$ cat src/rtl/rlecca_feat_pkg.sv
// Shared helpers for the moment feature accumulator: box width, box field offsets
// and the empty-box constant. A box is packed as {minx, maxx, miny, maxy}, with maxy in the LSBs.
package rlecca_feat_pkg;

    localparam int unsigned MAX_BOX_W = 128;

    function automatic int unsigned box_w(input int unsigned xb, input int unsigned yb);
        return 2 * xb + 2 * yb;
    endfunction

    function automatic int unsigned maxy_lsb();
        return 0;
    endfunction

    function automatic int unsigned miny_lsb(input int unsigned yb);
        return yb;
    endfunction

    function automatic int unsigned maxx_lsb(input int unsigned yb);
        return 2 * yb;
    endfunction

    function automatic int unsigned minx_lsb(input int unsigned xb, input int unsigned yb);
        return 2 * yb + xb;
    endfunction

    // Empty box: the min fields are all-ones and the max fields are zero, so the first
    // sample always wins. The caller truncates the result to box_w().
    function automatic logic [MAX_BOX_W-1:0] empty_box(input int unsigned xb,
                                                       input int unsigned yb);
        logic [MAX_BOX_W-1:0] xm;
        logic [MAX_BOX_W-1:0] ym;
        xm = (MAX_BOX_W'(1) << xb) - MAX_BOX_W'(1);
        ym = (MAX_BOX_W'(1) << yb) - MAX_BOX_W'(1);
        return (xm << minx_lsb(xb, yb)) | (ym << miny_lsb(yb));
    endfunction

endpackage

$ cat src/rtl/rlecca_coord_counter.sv
// Raster coordinate counter. It starts LATENCY pixels before the frame origin so that
// (x, y) lines up with the pipelined pixel stream.
module rlecca_coord_counter #(
    parameter int unsigned IMWIDTH  = 512,
    parameter int unsigned IMHEIGHT = 512,
    parameter int unsigned X_BIT    = 9,
    parameter int unsigned Y_BIT    = 9,
    parameter int unsigned LATENCY  = 3
) (
    input  logic             clk,
    input  logic             rst,
    input  logic             datavalid,
    input  logic             sof,
    output logic [X_BIT-1:0] x,
    output logic [Y_BIT-1:0] y
);

    localparam logic [X_BIT-1:0] X_INIT = X_BIT'(IMWIDTH - LATENCY);
    localparam logic [X_BIT-1:0] X_LAST = X_BIT'(IMWIDTH - 1);
    localparam logic [Y_BIT-1:0] Y_LAST = Y_BIT'(IMHEIGHT - 1);

    always_ff @(posedge clk or posedge rst) begin
        if (rst) begin
            x <= X_INIT;
            y <= Y_LAST;
        end else if (sof) begin
            x <= X_INIT;
            y <= Y_LAST;
        end else if (datavalid) begin
            if (x == X_LAST) begin
                x <= '0;
                y <= (y == Y_LAST) ? '0 : y + Y_BIT'(1);
            end else begin
                x <= x + X_BIT'(1);
            end
        end
    end

endmodule

$ cat src/rtl/moment_feature_accumulator.sv
// Accumulates a bounding box, area and coordinate sums for one region and merges in
// partial records. When EMIT is set, the merged record is published on f_*.
module moment_feature_accumulator
    import rlecca_feat_pkg::*;
#(
    parameter int unsigned IMWIDTH  = 512,
    parameter int unsigned IMHEIGHT = 512,
    parameter int unsigned X_BIT    = 9,
    parameter int unsigned Y_BIT    = 9,
    parameter int unsigned AREA_BIT = 19,
    parameter int unsigned SUM_BIT  = 28,
    parameter int unsigned LATENCY  = 3,
    localparam int unsigned BOX_W   = box_w(X_BIT, Y_BIT)
) (
    input  logic                clk,
    input  logic                rst,
    input  logic                datavalid,
    input  logic                sof,
    input  logic                DAC,
    input  logic                DMG,
    input  logic                CLR,
    input  logic                EMIT,
    input  logic [BOX_W-1:0]    dp_box,
    input  logic [AREA_BIT-1:0] dp_area,
    input  logic [SUM_BIT-1:0]  dp_sumx,
    input  logic [SUM_BIT-1:0]  dp_sumy,
    output logic [BOX_W-1:0]    box,
    output logic [AREA_BIT-1:0] area,
    output logic [SUM_BIT-1:0]  sumx,
    output logic [SUM_BIT-1:0]  sumy,
    output logic                f_valid,
    output logic [BOX_W-1:0]    f_box,
    output logic [AREA_BIT-1:0] f_area,
    output logic [SUM_BIT-1:0]  f_sumx,
    output logic [SUM_BIT-1:0]  f_sumy
);

    localparam int unsigned MINX = minx_lsb(X_BIT, Y_BIT);
    localparam int unsigned MAXX = maxx_lsb(Y_BIT);
    localparam int unsigned MINY = miny_lsb(Y_BIT);
    localparam int unsigned MAXY = maxy_lsb();
    localparam logic [BOX_W-1:0] EMPTY_BOX = BOX_W'(empty_box(X_BIT, Y_BIT));

    logic [X_BIT-1:0] x;
    logic [Y_BIT-1:0] y;

    rlecca_coord_counter #(
        .IMWIDTH  (IMWIDTH),
        .IMHEIGHT (IMHEIGHT),
        .X_BIT    (X_BIT),
        .Y_BIT    (Y_BIT),
        .LATENCY  (LATENCY)
    ) u_coord (
        .clk       (clk),
        .rst       (rst),
        .datavalid (datavalid),
        .sof       (sof),
        .x         (x),
        .y         (y)
    );

    logic [BOX_W-1:0]    box_q, f_box_q;
    logic [AREA_BIT-1:0] area_q, f_area_q;
    logic [SUM_BIT-1:0]  sumx_q, sumy_q, f_sumx_q, f_sumy_q;
    logic                f_valid_q;

    logic [X_BIT-1:0]    w_minx, w_maxx, a_minx, a_maxx, m_minx, m_maxx, d_minx, d_maxx;
    logic [Y_BIT-1:0]    w_miny, w_maxy, a_miny, a_maxy, m_miny, m_maxy, d_miny, d_maxy;
    logic [AREA_BIT-1:0] a_area, m_area;
    logic [SUM_BIT-1:0]  a_sumx, a_sumy, m_sumx, m_sumy;
    logic [BOX_W-1:0]    m_box;

    // One extra bit on each sum exposes the carry that drives saturation.
    logic [AREA_BIT:0]   area_inc, area_add;
    logic [SUM_BIT:0]    sumx_inc, sumy_inc, sumx_add, sumy_add;

    assign w_minx = box_q[MINX +: X_BIT];
    assign w_maxx = box_q[MAXX +: X_BIT];
    assign w_miny = box_q[MINY +: Y_BIT];
    assign w_maxy = box_q[MAXY +: Y_BIT];

    assign d_minx = dp_box[MINX +: X_BIT];
    assign d_maxx = dp_box[MAXX +: X_BIT];
    assign d_miny = dp_box[MINY +: Y_BIT];
    assign d_maxy = dp_box[MAXY +: Y_BIT];

    assign area_inc = {1'b0, area_q} + (AREA_BIT + 1)'(1);
    assign sumx_inc = {1'b0, sumx_q} + (SUM_BIT + 1)'(x);
    assign sumy_inc = {1'b0, sumy_q} + (SUM_BIT + 1)'(y);

    always_comb begin
        a_minx = w_minx;
        a_maxx = w_maxx;
        a_miny = w_miny;
        a_maxy = w_maxy;
        a_area = area_q;
        a_sumx = sumx_q;
        a_sumy = sumy_q;
        if (DAC) begin
            a_minx = (x < w_minx) ? x : w_minx;
            a_maxx = (x > w_maxx) ? x : w_maxx;
            a_miny = (y < w_miny) ? y : w_miny;
            a_maxy = (y > w_maxy) ? y : w_maxy;
            a_area = area_inc[AREA_BIT] ? '1 : area_inc[AREA_BIT-1:0];
            a_sumx = sumx_inc[SUM_BIT] ? '1 : sumx_inc[SUM_BIT-1:0];
            a_sumy = sumy_inc[SUM_BIT] ? '1 : sumy_inc[SUM_BIT-1:0];
        end
    end

    assign area_add = {1'b0, a_area} + {1'b0, dp_area};
    assign sumx_add = {1'b0, a_sumx} + {1'b0, dp_sumx};
    assign sumy_add = {1'b0, a_sumy} + {1'b0, dp_sumy};

    always_comb begin
        m_minx = a_minx;
        m_maxx = a_maxx;
        m_miny = a_miny;
        m_maxy = a_maxy;
        m_area = a_area;
        m_sumx = a_sumx;
        m_sumy = a_sumy;
        if (DMG) begin
            m_minx = (d_minx < a_minx) ? d_minx : a_minx;
            m_maxx = (d_maxx > a_maxx) ? d_maxx : a_maxx;
            m_miny = (d_miny < a_miny) ? d_miny : a_miny;
            m_maxy = (d_maxy > a_maxy) ? d_maxy : a_maxy;
            m_area = area_add[AREA_BIT] ? '1 : area_add[AREA_BIT-1:0];
            m_sumx = sumx_add[SUM_BIT] ? '1 : sumx_add[SUM_BIT-1:0];
            m_sumy = sumy_add[SUM_BIT] ? '1 : sumy_add[SUM_BIT-1:0];
        end
    end

    assign m_box = {m_minx, m_maxx, m_miny, m_maxy};

    // The published record is taken before the clear, so EMIT+CLR hands off a full record.
    always_ff @(posedge clk or posedge rst) begin
        if (rst) begin
            box_q     <= EMPTY_BOX;
            area_q    <= '0;
            sumx_q    <= '0;
            sumy_q    <= '0;
            f_box_q   <= EMPTY_BOX;
            f_area_q  <= '0;
            f_sumx_q  <= '0;
            f_sumy_q  <= '0;
            f_valid_q <= 1'b0;
        end else begin
            f_valid_q <= 1'b0;
            if (datavalid) begin
                if (CLR) begin
                    box_q  <= EMPTY_BOX;
                    area_q <= '0;
                    sumx_q <= '0;
                    sumy_q <= '0;
                end else begin
                    box_q  <= m_box;
                    area_q <= m_area;
                    sumx_q <= m_sumx;
                    sumy_q <= m_sumy;
                end
                if (EMIT) begin
                    f_box_q   <= m_box;
                    f_area_q  <= m_area;
                    f_sumx_q  <= m_sumx;
                    f_sumy_q  <= m_sumy;
                    f_valid_q <= 1'b1;
                end
            end
        end
    end

    assign box     = box_q;
    assign area    = area_q;
    assign sumx    = sumx_q;
    assign sumy    = sumy_q;
    assign f_box   = f_box_q;
    assign f_area  = f_area_q;
    assign f_sumx  = f_sumx_q;
    assign f_sumy  = f_sumy_q;
    assign f_valid = f_valid_q;

endmodule

$ cat config.mk
export PLATFORM = asap7
export DESIGN_NAME = moment_feature_accumulator
export DESIGN_NICKNAME = d
export VERILOG_FILES = /design/src/rtl/rlecca_feat_pkg.sv /design/src/rtl/rlecca_coord_counter.sv /design/src/rtl/moment_feature_accumulator.sv
export SDC_FILE = /design/constraint.sdc
export NUM_CORES = 1
export LEC_CHECK = 0
export BUFFER_PORTS_ARGS = -buffer_cell BUFx2_ASAP7_75t_R
export CORE_MARGIN = 1.5
export CORE_UTILIZATION = 60
export CORNER = TC
export DETAILED_ROUTE_END_ITERATION = 10
export GPL_TIMING_DRIVEN = 0
export HOLD_SLACK_MARGIN = 2.0
export PLACE_DENSITY = 0.84
export REMOVE_ABC_BUFFERS = 1
export SYNTH_ARGS = -nofsm -noshare
export SYNTH_HDL_FRONTEND = slang
export SYNTH_SLANG_ARGS = --single-unit
$ cat constraint.sdc
# times in ps, capacitances in fF
create_clock -name clk -period 2010 [get_ports clk]
set_clock_uncertainty 15 [all_clocks]
set_input_delay 201 -clock clk [delete_from_list [all_inputs] [get_ports clk]]
set_output_delay 201 -clock clk [all_outputs]
set_load 2 [all_outputs]
==> flow_metrics.env, run 1 <==
export IMPL_status="complete, no violations"
export IMPL_syn2layout_area_growth_pct=12.40
export IMPL_antennaDiodeCount=0
export IMPL_seqPwrFrac_pct=24.1
export IMPL_power_leakage_nw=293.6
export IMPL_synth_simple_area_share_pct=23.53
export IMPL_synth_area_leader_cell="DFFASRHQNx1"
export IMPL_placed_cell_area_um2=380.8
export IMPL_synth_warnings=1
export IMPL_post_route_util_pct=68.27
export IMPL_grt_use_m3_pct=31.02
export IMPL_path_cells="BUFx2 -> INVx2 -> OR3x1 -> OR5x1 -> AO21x1 -> AOI21x1 -> OAI21x1 -> XOR2x2 -> AND5x1 -> AND4x1 -> AND2x2 -> AO221x1 -> OR2x2 -> AO21x1 -> OA211x2 -> AO21x1"
export IMPL_finalPower_uw=795.8
export IMPL_fmax_ghz=0.9293
export IMPL_tightest_slew_ps=284.7
export IMPL_drc=0
export IMPL_synthAdderAreaFrac_pct=3.156
export IMPL_drtPass1Iterations=5
export IMPL_synthFlopType="DFFASRHQNx1"
export IMPL_start_util_pct=60.74
export IMPL_cap_violations=0
export IMPL_num_vias=29428
export IMPL_core_um2=569.7
export IMPL_power_frac_comb_pct=60.5
export IMPL_grt_pass1_vias=26156
export IMPL_viasPerCell=8.627
export IMPL_p_per_area_nw_per_um2=2046
export IMPL_synthXorXnorAreaFrac_pct=8.495
export IMPL_finalHoldViolCount=0
export IMPL_synth_compound_area_share_pct=30.69
export IMPL_p_int_uw=459.9
export IMPL_syn_area_um2=346.0
export IMPL_port_buffers=341
export IMPL_crit_type="in -> reg"
export IMPL_critPathTopFamily="simple AND/OR/NAND/NOR gates"
export IMPL_die_h_um=27.01
export IMPL_gr_total_overflow=0
export IMPL_worstPathArrival_ps=1127
export IMPL_drt_iter0_drc=776
export IMPL_wirelength_um=9355
export IMPL_place_inst=3377
export IMPL_finalCritPeriodShare_pct=53.53
export IMPL_hold_class="reg -> reg"
export IMPL_cp_buffers_inverters=2
export IMPL_cp_slowest_stage_delay_ps=147
export IMPL_num_rows=88
export IMPL_grt_pass1_wl_um=14100
export IMPL_slowest_stage="INVx2"
export IMPL_hpwl_um=7174
export IMPL_rsz0062_at_grt="no"
export IMPL_finalNonFillerCells=3411
export IMPL_cpMostUsedCell="AO21x1"
export IMPL_post_cts_setup_buffer_count=0
export IMPL_die_area_um2=729.7
export IMPL_clock_latency_ps=91
export IMPL_post_drt_wl_per_cell_um=2.743
export IMPL_path_max_fanout=55
export IMPL_critPathRequiredTime_ps=2061
export IMPL_yosysSeqAreaShare_pct=26.40
export IMPL_cts_sinks=241
export IMPL_finish_net_count=3347
export IMPL_p_sw_uw=335.6
export IMPL_avgSynthCellArea_um2=0.1252
export IMPL_cts_hold_buf=0
export IMPL_multi_input_area_um2=227.9
export IMPL_grtUsagem4_pct=4.403
export IMPL_netSwitchingFraction_pct=42.17
export IMPL_drive_gt1_share_pct=39.07
export IMPL_report_final_slew_viol_count=0
export IMPL_busiest_layer="M2"
export IMPL_grt_max_degree=73
export IMPL_cts_resized=0
export IMPL_dieWidth_um=27.01
export IMPL_drt_antenna_violating_nets=0
export IMPL_synthTopCellsByArea="DFFASRHQNx1, AO21x1, AND2x2"
export IMPL_gp_congestion=0.6278
export IMPL_ios=342
export IMPL_fin_crit_ps=1076
export IMPL_holdWs_ps=41.79
export IMPL_ir_drop_mv=0.8711
export IMPL_cts_root_buf="BUFx8"
export IMPL_fillerInstances=2836
export IMPL_clkTransAtPathRegs_ps=16
export IMPL_synth_top_area_share_pct=26.40
export IMPL_dp_worst_setup_slack_ps=866.9
export IMPL_postLayoutCellArea_um2=388.9
export IMPL_synth_cells=2764
export IMPL_seq_area_um2=91.36
export IMPL_pwr_share_clk_pct=15.4
export IMPL_m2_usage_pct=32.53
export IMPL_setup_tns_final_ps=0
export IMPL_cts_tree="done"
export IMPL_synth_seq_cells=241
export IMPL_cts_made_buffers=17
export IMPL_setup_slack_ps=934.0
export IMPL_worst_setup_path_start_kind="primary input"
export IMPL_cts_max_level=1
export IMPL_ctsLongestPathBuffers=3
export IMPL_setup_viol_count_final=0
export IMPL_synth_cell_types=50
export IMPL_worstSetupEndpointType="register"
export IMPL_synth_comb_area_leader="compound AO/OA/AOI/OAI gates"
export IMPL_async_reset_ff_share_pct=100.0
export IMPL_grt_use_total_pct=14.70
export IMPL_max_slew_margin_pct=11.03
layout by cell type (no fill, tap or decap), types with 56 or more instances in the layout:
cell,n
NAND2x1,153
OA22x2,56
MAJx2,77
XOR2x2,86
NOR2x1,81
XNOR2x2,94
OAI21x1,57
AOI21x1,61
AND2x2,192
AND3x1,108
BUFx2,342
AO21x1,261
TIEHIx1,241
OA211x2,61
OA21x2,130
DFFASRHQNx1,241
INVx1,309
AO22x1,67
OR2x2,102
OR3x1,103
registers in the layout (all words and copies together), names as in the netlist:
register	count
f_valid	1
f_sumy	28
sumy	28
box	36
f_sumx	28
sumx	28
u_coord.x	9
area	19
f_area	19
f_box	36
u_coord.y	9
final cells by class:
type	instances	area share, %
multi-input combinational	2038	58.61
inverter	313	3.550
tie	241	2.711
tap	176	1.320
clock inverter	7	0.2324
clock buffer	23	1.556
sequential	241	23.49
timing repair buffer	372	8.529
worst register-to-register path, stage delays in order, from the launching register on:
cell,delay [ps]
DFFASRHQNx1,95
OR2x2,39
FAx1,22
INVx1,25
AO221x1,48
AO211x2,47
AO21x1,53
AO21x1,106
OAI21x1,53
XOR2x2,53
AND5x1,46
AND4x1,43
AND2x2,24
AO221x1,120
OR2x2,63
AO21x1,21
OA211x2,27
AO21x1,18
layer usage:
layer / wire (um) / part of all wire (%) / vias to the layer above
M2: 2943 / 31 / 15970
M3: 4640 / 50 / 2662
M5: 376 / 4.0 / 8
M1: - / - / 10428
M4: 1392 / 15 / 358
M6: 3 / 0.032 / 2
M7: 1 / 0.011 / -
cells in the mapped netlist, types with 15 or more instances:
master and count:
AND2x2 192, AND3x1 108, AND4x1 41, AO21x1 261, AO221x1 42, AO22x1 67, AO31x2 15, AO32x1 23
AOI21x1 61, AOI22x1 23, BUFx2 151, BUFx3 16, DFFASRHQNx1 241, INVx1 312, MAJx2 77, NAND2x1 153
NAND3x1 16, NOR2x1 81, NOR3x1 16, OA211x2 61, OA21x2 130, OA22x2 56, OAI21x1 57, OAI22x1 41
OR2x2 102, OR3x1 103, OR4x1 42, OR5x1 15, XNOR2x2 94, XOR2x2 86
logic make-up (layout without fill, tap and decap cells):
logic type / after synthesis / after routing
compound gates: 893 / 893
simple gates: 881 / 881
buf+inv: 484 / 715
flops: 241 / 241
xor+xnor: 183 / 183
fa+ha+maj: 81 / 81
other cells: 1 / 241
power groups by stage:
stage	Sequential (mW)	Clock (mW)	Combinational, mW
after detailed placement	0.194	0	0.475
after floorplan	0.189	0	0.387
final	0.192	0.122	0.481
after CTS	0.192	0.123	0.477
after global placement	0.195	0	0.467
after global routing	0.194	0.127	0.498
path summary, 6_finish.rpt:
kind | depth (start not counted) | start | slack, ps | to
min in group asynchronous | 2 | rst | 109 | f_sumy[21]
min | 1 | f_sumy[10] | 42 | f_sumy[10]
min reg2reg | 1 | f_sumy[10] | 42 | f_sumy[10]
max reg2reg | 17 | u_coord.y[0] | 1067 | sumy[6]
max | 16 | DAC | 934 | sumy[6]
max in group asynchronous | 4 | rst | 1663 | f_box[34]
Note: power is estimated with default switching activity, not from simulation.
==> inputs of run 2 (changes only) <==
- ABC_AREA: not set -> 1
- CORE_UTILIZATION: 60 -> 55
- PLACE_DENSITY: 0.84 -> 0.8
- clock period: 2010 -> 980 ps (I/O delays scaled with it)
==> flow_metrics.env, run 2 <==
export IMPL_cap_violations=0
export IMPL_post_cts_setup_buffer_count=0
export IMPL_cts_sinks=241
export IMPL_fin_crit_ps=840.7
export IMPL_netSwitchingFraction_pct=47.45
export IMPL_grt_pass1_vias=26089
export IMPL_synth_top_area_share_pct=24.08
export IMPL_fmax_ghz=1.189
export IMPL_yosysSeqAreaShare_pct=24.08
export IMPL_postLayoutCellArea_um2=429.7
export IMPL_wl_m4_um=1212
export IMPL_final_cell_mix="INVx1, NAND2x1, NOR2x1"
export IMPL_status="complete, no violations"
export IMPL_synth_area_leader_cell="DFFASRHQNx1"
export IMPL_r2r_start="u_coord.y[0]"
export IMPL_antennaDiodeCount=0
export IMPL_cts_max_level=1
export IMPL_cts_resized=0
export IMPL_drt_m2_wl_um=3269
export IMPL_grt_pass1_wl_um=14310
export IMPL_num_rows=96
export IMPL_tightest_slew_ps=270.1
export IMPL_ctsLongestPathBuffers=3
export IMPL_synth_cells=3288
export IMPL_viasPerCell=7.234
export IMPL_cts_tree="done"
export IMPL_critPathRequiredTime_ps=1027
export IMPL_wirelength_um=9405
export IMPL_finalHoldViolCount=0
export IMPL_power_frac_comb_pct=60.0
export IMPL_path_max_fanout=12
export IMPL_syn_area_um2=379.5
export IMPL_pwr_share_clk_pct=16.4
export IMPL_synthAdderAreaFrac_pct=0.8376
export IMPL_ir_drop_mv=2.169
export IMPL_grt_max_degree=50
export IMPL_p_per_area_nw_per_um2=3620
export IMPL_r2r_cells=20
export IMPL_worst_setup_path_start_kind="register"
export IMPL_cts_hold_buf=0
export IMPL_grt_use_total_pct=12.91
export IMPL_ff2ff_setup_slack_ps=139
export IMPL_hpwl_um=7719
export IMPL_max_slew_margin_pct=15.60
export IMPL_core_um2=680.2
export IMPL_drc=0
export IMPL_port_buffers=341
export IMPL_hold_class="in -> async"
export IMPL_synthFlopType="DFFASRHQNx1"
export IMPL_gr_total_overflow=0
export IMPL_p_sw_uw=738.1
export IMPL_post_drt_wl_per_cell_um=2.320
export IMPL_synth_common_cells="INVx1, NAND2x1, NOR2x1, AOI21x1, OAI21x1"
export IMPL_setup_viol_count_final=0
export IMPL_die_h_um=29.27
export IMPL_drt_iter0_drc=482
export IMPL_clock_latency_ps=95
export IMPL_avgSynthCellArea_um2=0.1154
export IMPL_power_leakage_nw=308.6
export IMPL_report_final_slew_viol_count=0
export IMPL_num_vias=29328
export IMPL_synth_compound_area_share_pct=28.19
export IMPL_ios=342
export IMPL_synth_simple_area_share_pct=30.82
export IMPL_synth_cell_types=42
export IMPL_placed_cell_area_um2=421.6
export IMPL_synth_seq_cells=241
export IMPL_syn2layout_area_growth_pct=13.23
export IMPL_synthXorXnorAreaFrac_pct=6.897
export IMPL_worst_r2r_endpoint="sumy[10]"
export IMPL_seqPwrFrac_pct=23.6
export IMPL_holdWs_ps=10.76
export IMPL_cts_root_buf="BUFx8"
export IMPL_cts_made_buffers=17
export IMPL_crit_type="reg -> reg"
export IMPL_wl_m3_um=4576
export IMPL_dieWidth_um=29.27
export IMPL_rsz0062_at_grt="no"
export IMPL_start_util_pct=55.78
export IMPL_finish_net_count=3925
export IMPL_clkTransAtPathRegs_ps=16
export IMPL_synth_most_common_cell="INVx1"
export IMPL_setup_tns_final_ps=0
export IMPL_synth_comb_area_leader="simple AND/OR/NAND/NOR gates"
export IMPL_worstPathArrival_ps=888
export IMPL_drt_antenna_violating_nets=0
export IMPL_worstSetupEndpointType="register"
export IMPL_drtPass1Iterations=4
export IMPL_p_int_uw=817.1
export IMPL_gp_congestion=0.6107
export IMPL_mostFrequentLayoutCell="INVx1"
export IMPL_drive_gt1_share_pct=19.80
export IMPL_die_area_um2=856.5
export IMPL_synthTopCellsByArea="DFFASRHQNx1, NAND2x1, AOI21x1"
export IMPL_synth_warnings=1
export IMPL_finalCritPeriodShare_pct=85.79
export IMPL_post_route_util_pct=63.16
export IMPL_async_reset_ff_share_pct=100.0
==> run 2: changes by cell type after synthesis, moves of 67 or more <==
cell,change
OAI21x1,+291
INVx1,+251
OR2x2,-82
AND2x2,-96
OR3x1,-86
AOI21x1,+297
OA21x2,-109
AO21x1,-171
NOR2x1,+377
BUFx2,-67
NAND2x1,+330
==> run 2: area by class of cell <==
cell class                 count  area (um^2)
multi-input combinational   2355        253.3
fill                        3754        250.6
sequential                   241        91.36
timing repair buffer         370        34.74
inverter                     576        25.56
tie                          241        10.54
tap                          241        7.028
clock buffer                  25        6.430
clock inverter                 5       0.7290
==> run 2: critical path: stages, from the launching register on <==
cell and delay (ps):
DFFASRHQNx1 99, NOR2x1 31, INVx1 19, FAx1 51, NAND2x1 26, OAI21x1 32
NAND3x1 31, AOI21x1 80, NAND2x2 51, NAND2x2 31, NOR2x1 26, NAND2x1 24
AND2x2 29, NAND2x1 17, NOR2x1 22, AND4x1 36, AOI21x1 48, BUFx6f 41
INVx3 36, OAI22x1 31, OAI21x1 17
==> run 2: power by group through the flow <==
stage / logic, mW / clock network [mW] / registers, mW
CTS: 0.933 / 0.258 / 0.367
finish: 0.933 / 0.256 / 0.366
floorplan: 0.767 / 0 / 0.369
detailed placement: 0.930 / 0 / 0.372
global placement: 0.926 / 0 / 0.376
global route: 0.977 / 0.268 / 0.370
==> run 2: kinds of logic (layout without fill, tap and decap cells) <==
kind of cell	after synthesis	count (layout)
compound gates	918	918
simple gates	1252	1252
flops	241	241
other cells	1	241
fa+ha+maj	22	22
xor+xnor	163	163
buf+inv	691	976
==> run 2: how the worst max path moves through the flow <==
stage	from	endpoint	slack (ps)	cells after the start
floorplan	datavalid	box[16]	-405	4
global placement	datavalid	box[16]	-1062	5
detailed placement	u_coord.y[0]	f_sumy[0]	119	19
CTS	u_coord.y[0]	f_sumy[18]	113	18
global route	u_coord.y[0]	sumy[0]	117	20
finish	u_coord.y[0]	sumy[10]	139	20
==> run 2: per-layer routing <==
| metal | GRT usage [%] | vias to the layer above | share of wire, % |
|---|---|---|---|
| M3 | 26.53 | 1819 | 49 |
| M6 | 0 | 0 | 0.043 |
| M2 | 29.91 | 16020 | 35 |
| M4 | 3.679 | 287 | 13 |
| M7 | 0 | - | 0 |
| M5 | 2.738 | 4 | 3.6 |
| M1 | - | 11198 | - |
==> run 2: metrics by stage <==
| stage | std cells | setup WS [ps] | power (mW) |
|---|---|---|---|
| after floorplan | 3413 | -404.6 | 1.136 |
| after global placement | 3995 | -1062 | 1.302 |
| after detailed placement | 4020 | 119.4 | 1.302 |
| after CTS | 4050 | 112.6 | 1.558 |
| after global routing | 4054 | 117.2 | 1.614 |
| final | 4054 | 139.3 | 1.556 |
==> inputs of run 3 (changes only) <==
- REMOVE_ABC_BUFFERS: 1 -> not set
==> flow_metrics.env, run 3 (synthesis gave the netlist of run 2 again) <==
export IMPL_status="complete, no violations"
export IMPL_final_cell_mix="INVx1, NAND2x1, NOR2x1"
export IMPL_setup_tns_final_ps=0
export IMPL_core_um2=680.2
export IMPL_tightest_slew_ps=161.5
export IMPL_slowest_stage="DFFASRHQNx1"
export IMPL_crit_start="u_coord.y[0]"
export IMPL_dieWidth_um=29.27
export IMPL_ios=342
export IMPL_num_vias=30268
export IMPL_worstPathArrival_ps=805
export IMPL_critPathRequiredTime_ps=1045
export IMPL_holdWs_ps=21.35
export IMPL_gr_total_overflow=0
export IMPL_ff2ff_setup_slack_ps=240
export IMPL_r2r_start="u_coord.y[0]"
export IMPL_mostFrequentLayoutCell="INVx1"
export IMPL_fillerInstances=3973
export IMPL_grt_pass1_wl_um=15300
export IMPL_hpwl_um=8546
export IMPL_syn2layout_area_growth_pct=13.33
export IMPL_cpMostUsedCell="OAI21x1"
export IMPL_finish_net_count=4011
export IMPL_grt_max_degree=76
export IMPL_cts_tree="done"
export IMPL_setup_viol_count_final=0
export IMPL_cap_violations=0
export IMPL_drtPass1Iterations=4
export IMPL_post_drt_wl_per_cell_um=2.497
export IMPL_port_buffers=337
export IMPL_gp_congestion=0.6548
export IMPL_cp_slowest_stage_delay_ps=54
export IMPL_antennaDiodeCount=0
export IMPL_finalHoldViolCount=0
export IMPL_clkTransAtPathRegs_ps=17
export IMPL_cts_made_buffers=17
export IMPL_grt_pass1_vias=26982
export IMPL_power_leakage_nw=304.8
export IMPL_fmax_ghz=1.351
export IMPL_die_h_um=29.27
export IMPL_report_final_slew_viol_count=0
export IMPL_path_cells="BUFx2 -> NOR2x1 -> INVx1 -> FAx1 -> NAND2x1 -> OAI21x1 -> NAND3x1 -> INVx2 -> OAI21x1 -> NOR2x2 -> BUFx6f -> AOI21x1 -> XOR2x2 -> OAI21x1 -> NOR2x1 -> AOI21x1 -> OAI21x1 -> AOI21x1 -> BUFx6f -> OAI21x1 -> OAI21x1 -> AOI21x1"
export IMPL_crit_type="reg -> reg"
export IMPL_grt_use_total_pct=14.13
export IMPL_drt_antenna_violating_nets=0
export IMPL_fin_crit_ps=740.2
export IMPL_ir_drop_mv=2.257
export IMPL_hold_class="in -> async"
export IMPL_r2r_cells=22
export IMPL_die_area_um2=856.5
export IMPL_start_util_pct=55.78
export IMPL_max_slew_margin_pct=49.54
export IMPL_num_rows=96
export IMPL_drc=0
export IMPL_path_max_fanout=10
export IMPL_clock_latency_ps=92
export IMPL_p_per_area_nw_per_um2=3621
export IMPL_finalCritPeriodShare_pct=75.53
export IMPL_post_cts_setup_buffer_count=0
export IMPL_cp_buffers_inverters=5
export IMPL_finalPower_mw=1.557
export IMPL_worst_setup_path_start_kind="register"
export IMPL_rsz0062_at_grt="no"
export IMPL_cts_resized=0
export IMPL_viasPerCell=7.311
export IMPL_worstSetupEndpointType="register"
export IMPL_worst_r2r_endpoint="f_sumy[27]"
export IMPL_ctsLongestPathBuffers=3
export IMPL_cts_root_buf="BUFx8"
export IMPL_drt_iter0_drc=355
export IMPL_cts_max_level=1
export IMPL_drive_gt1_share_pct=21.47
export IMPL_wirelength_um=10340
export IMPL_cts_sinks=241
export IMPL_critPathTopFamily="compound AO/OA/AOI/OAI gates"
export IMPL_cts_hold_buf=1
[run 3: metrics by stage]
stage	worst slack (ps)	util [%]	instance area, um^2	cells
3_5_place_dp	181.0	62.18	423.0	4109
6_report	239.8	63.22	430.0	4140
4_1_cts	248.5	63.22	430.0	4140
3_3_place_gp	144.0	61.97	421.6	4106
2_1_floorplan	319.3	-	390.0	3528
5_1_grt	220.8	63.22	430.0	4140
[run 3: how the worst max path moves through the flow]
| stage | end | slack [ps] | depth (start not counted) |
|---|---|---|---|
| global route | f_sumy[27] | 221 | 23 |
| finish | f_sumy[27] | 240 | 22 |
| CTS | f_sumy[27] | 248 | 22 |
| floorplan | area[17] | 319 | 18 |
| detailed placement | area[4] | 181 | 18 |
| global placement | f_box[35] | 144 | 2 |
[run 3: final cells by class]
cell class                 count  area, um^2  share of cell area, %
buffer                       115       9.390                  2.183
tie                          241       10.54                  2.451
timing repair buffer         341       25.95                  6.035
sequential                   241       91.36                  21.24
multi-input combinational   2355       253.3                  58.89
clock inverter                11       1.575                 0.3662
tap                          241       7.028                  1.634
inverter                     576       25.50                  5.930
clock buffer                  19       5.424                  1.261
[run 3: where the power goes]
part	switching, mW	internal (mW)
Sequential	0.0326	0.322
Clock	0.123	0.124
Combinational	0.599	0.356
[run 3: per-layer routing]
metal  share of wire (%)  GRT usage [%]  routed length, um
M2                    33          31.40               3441
M3                    49          29.35               5050
M4                    14          4.827               1433
M5                   4.0          3.226                409
M6                     0              0                  0
M7                     0              0                  0
[run 3: worst min-delay path, cell delays in order]
cell and delay, ps:
BUFx2 15, BUFx2 23, INVx8 14
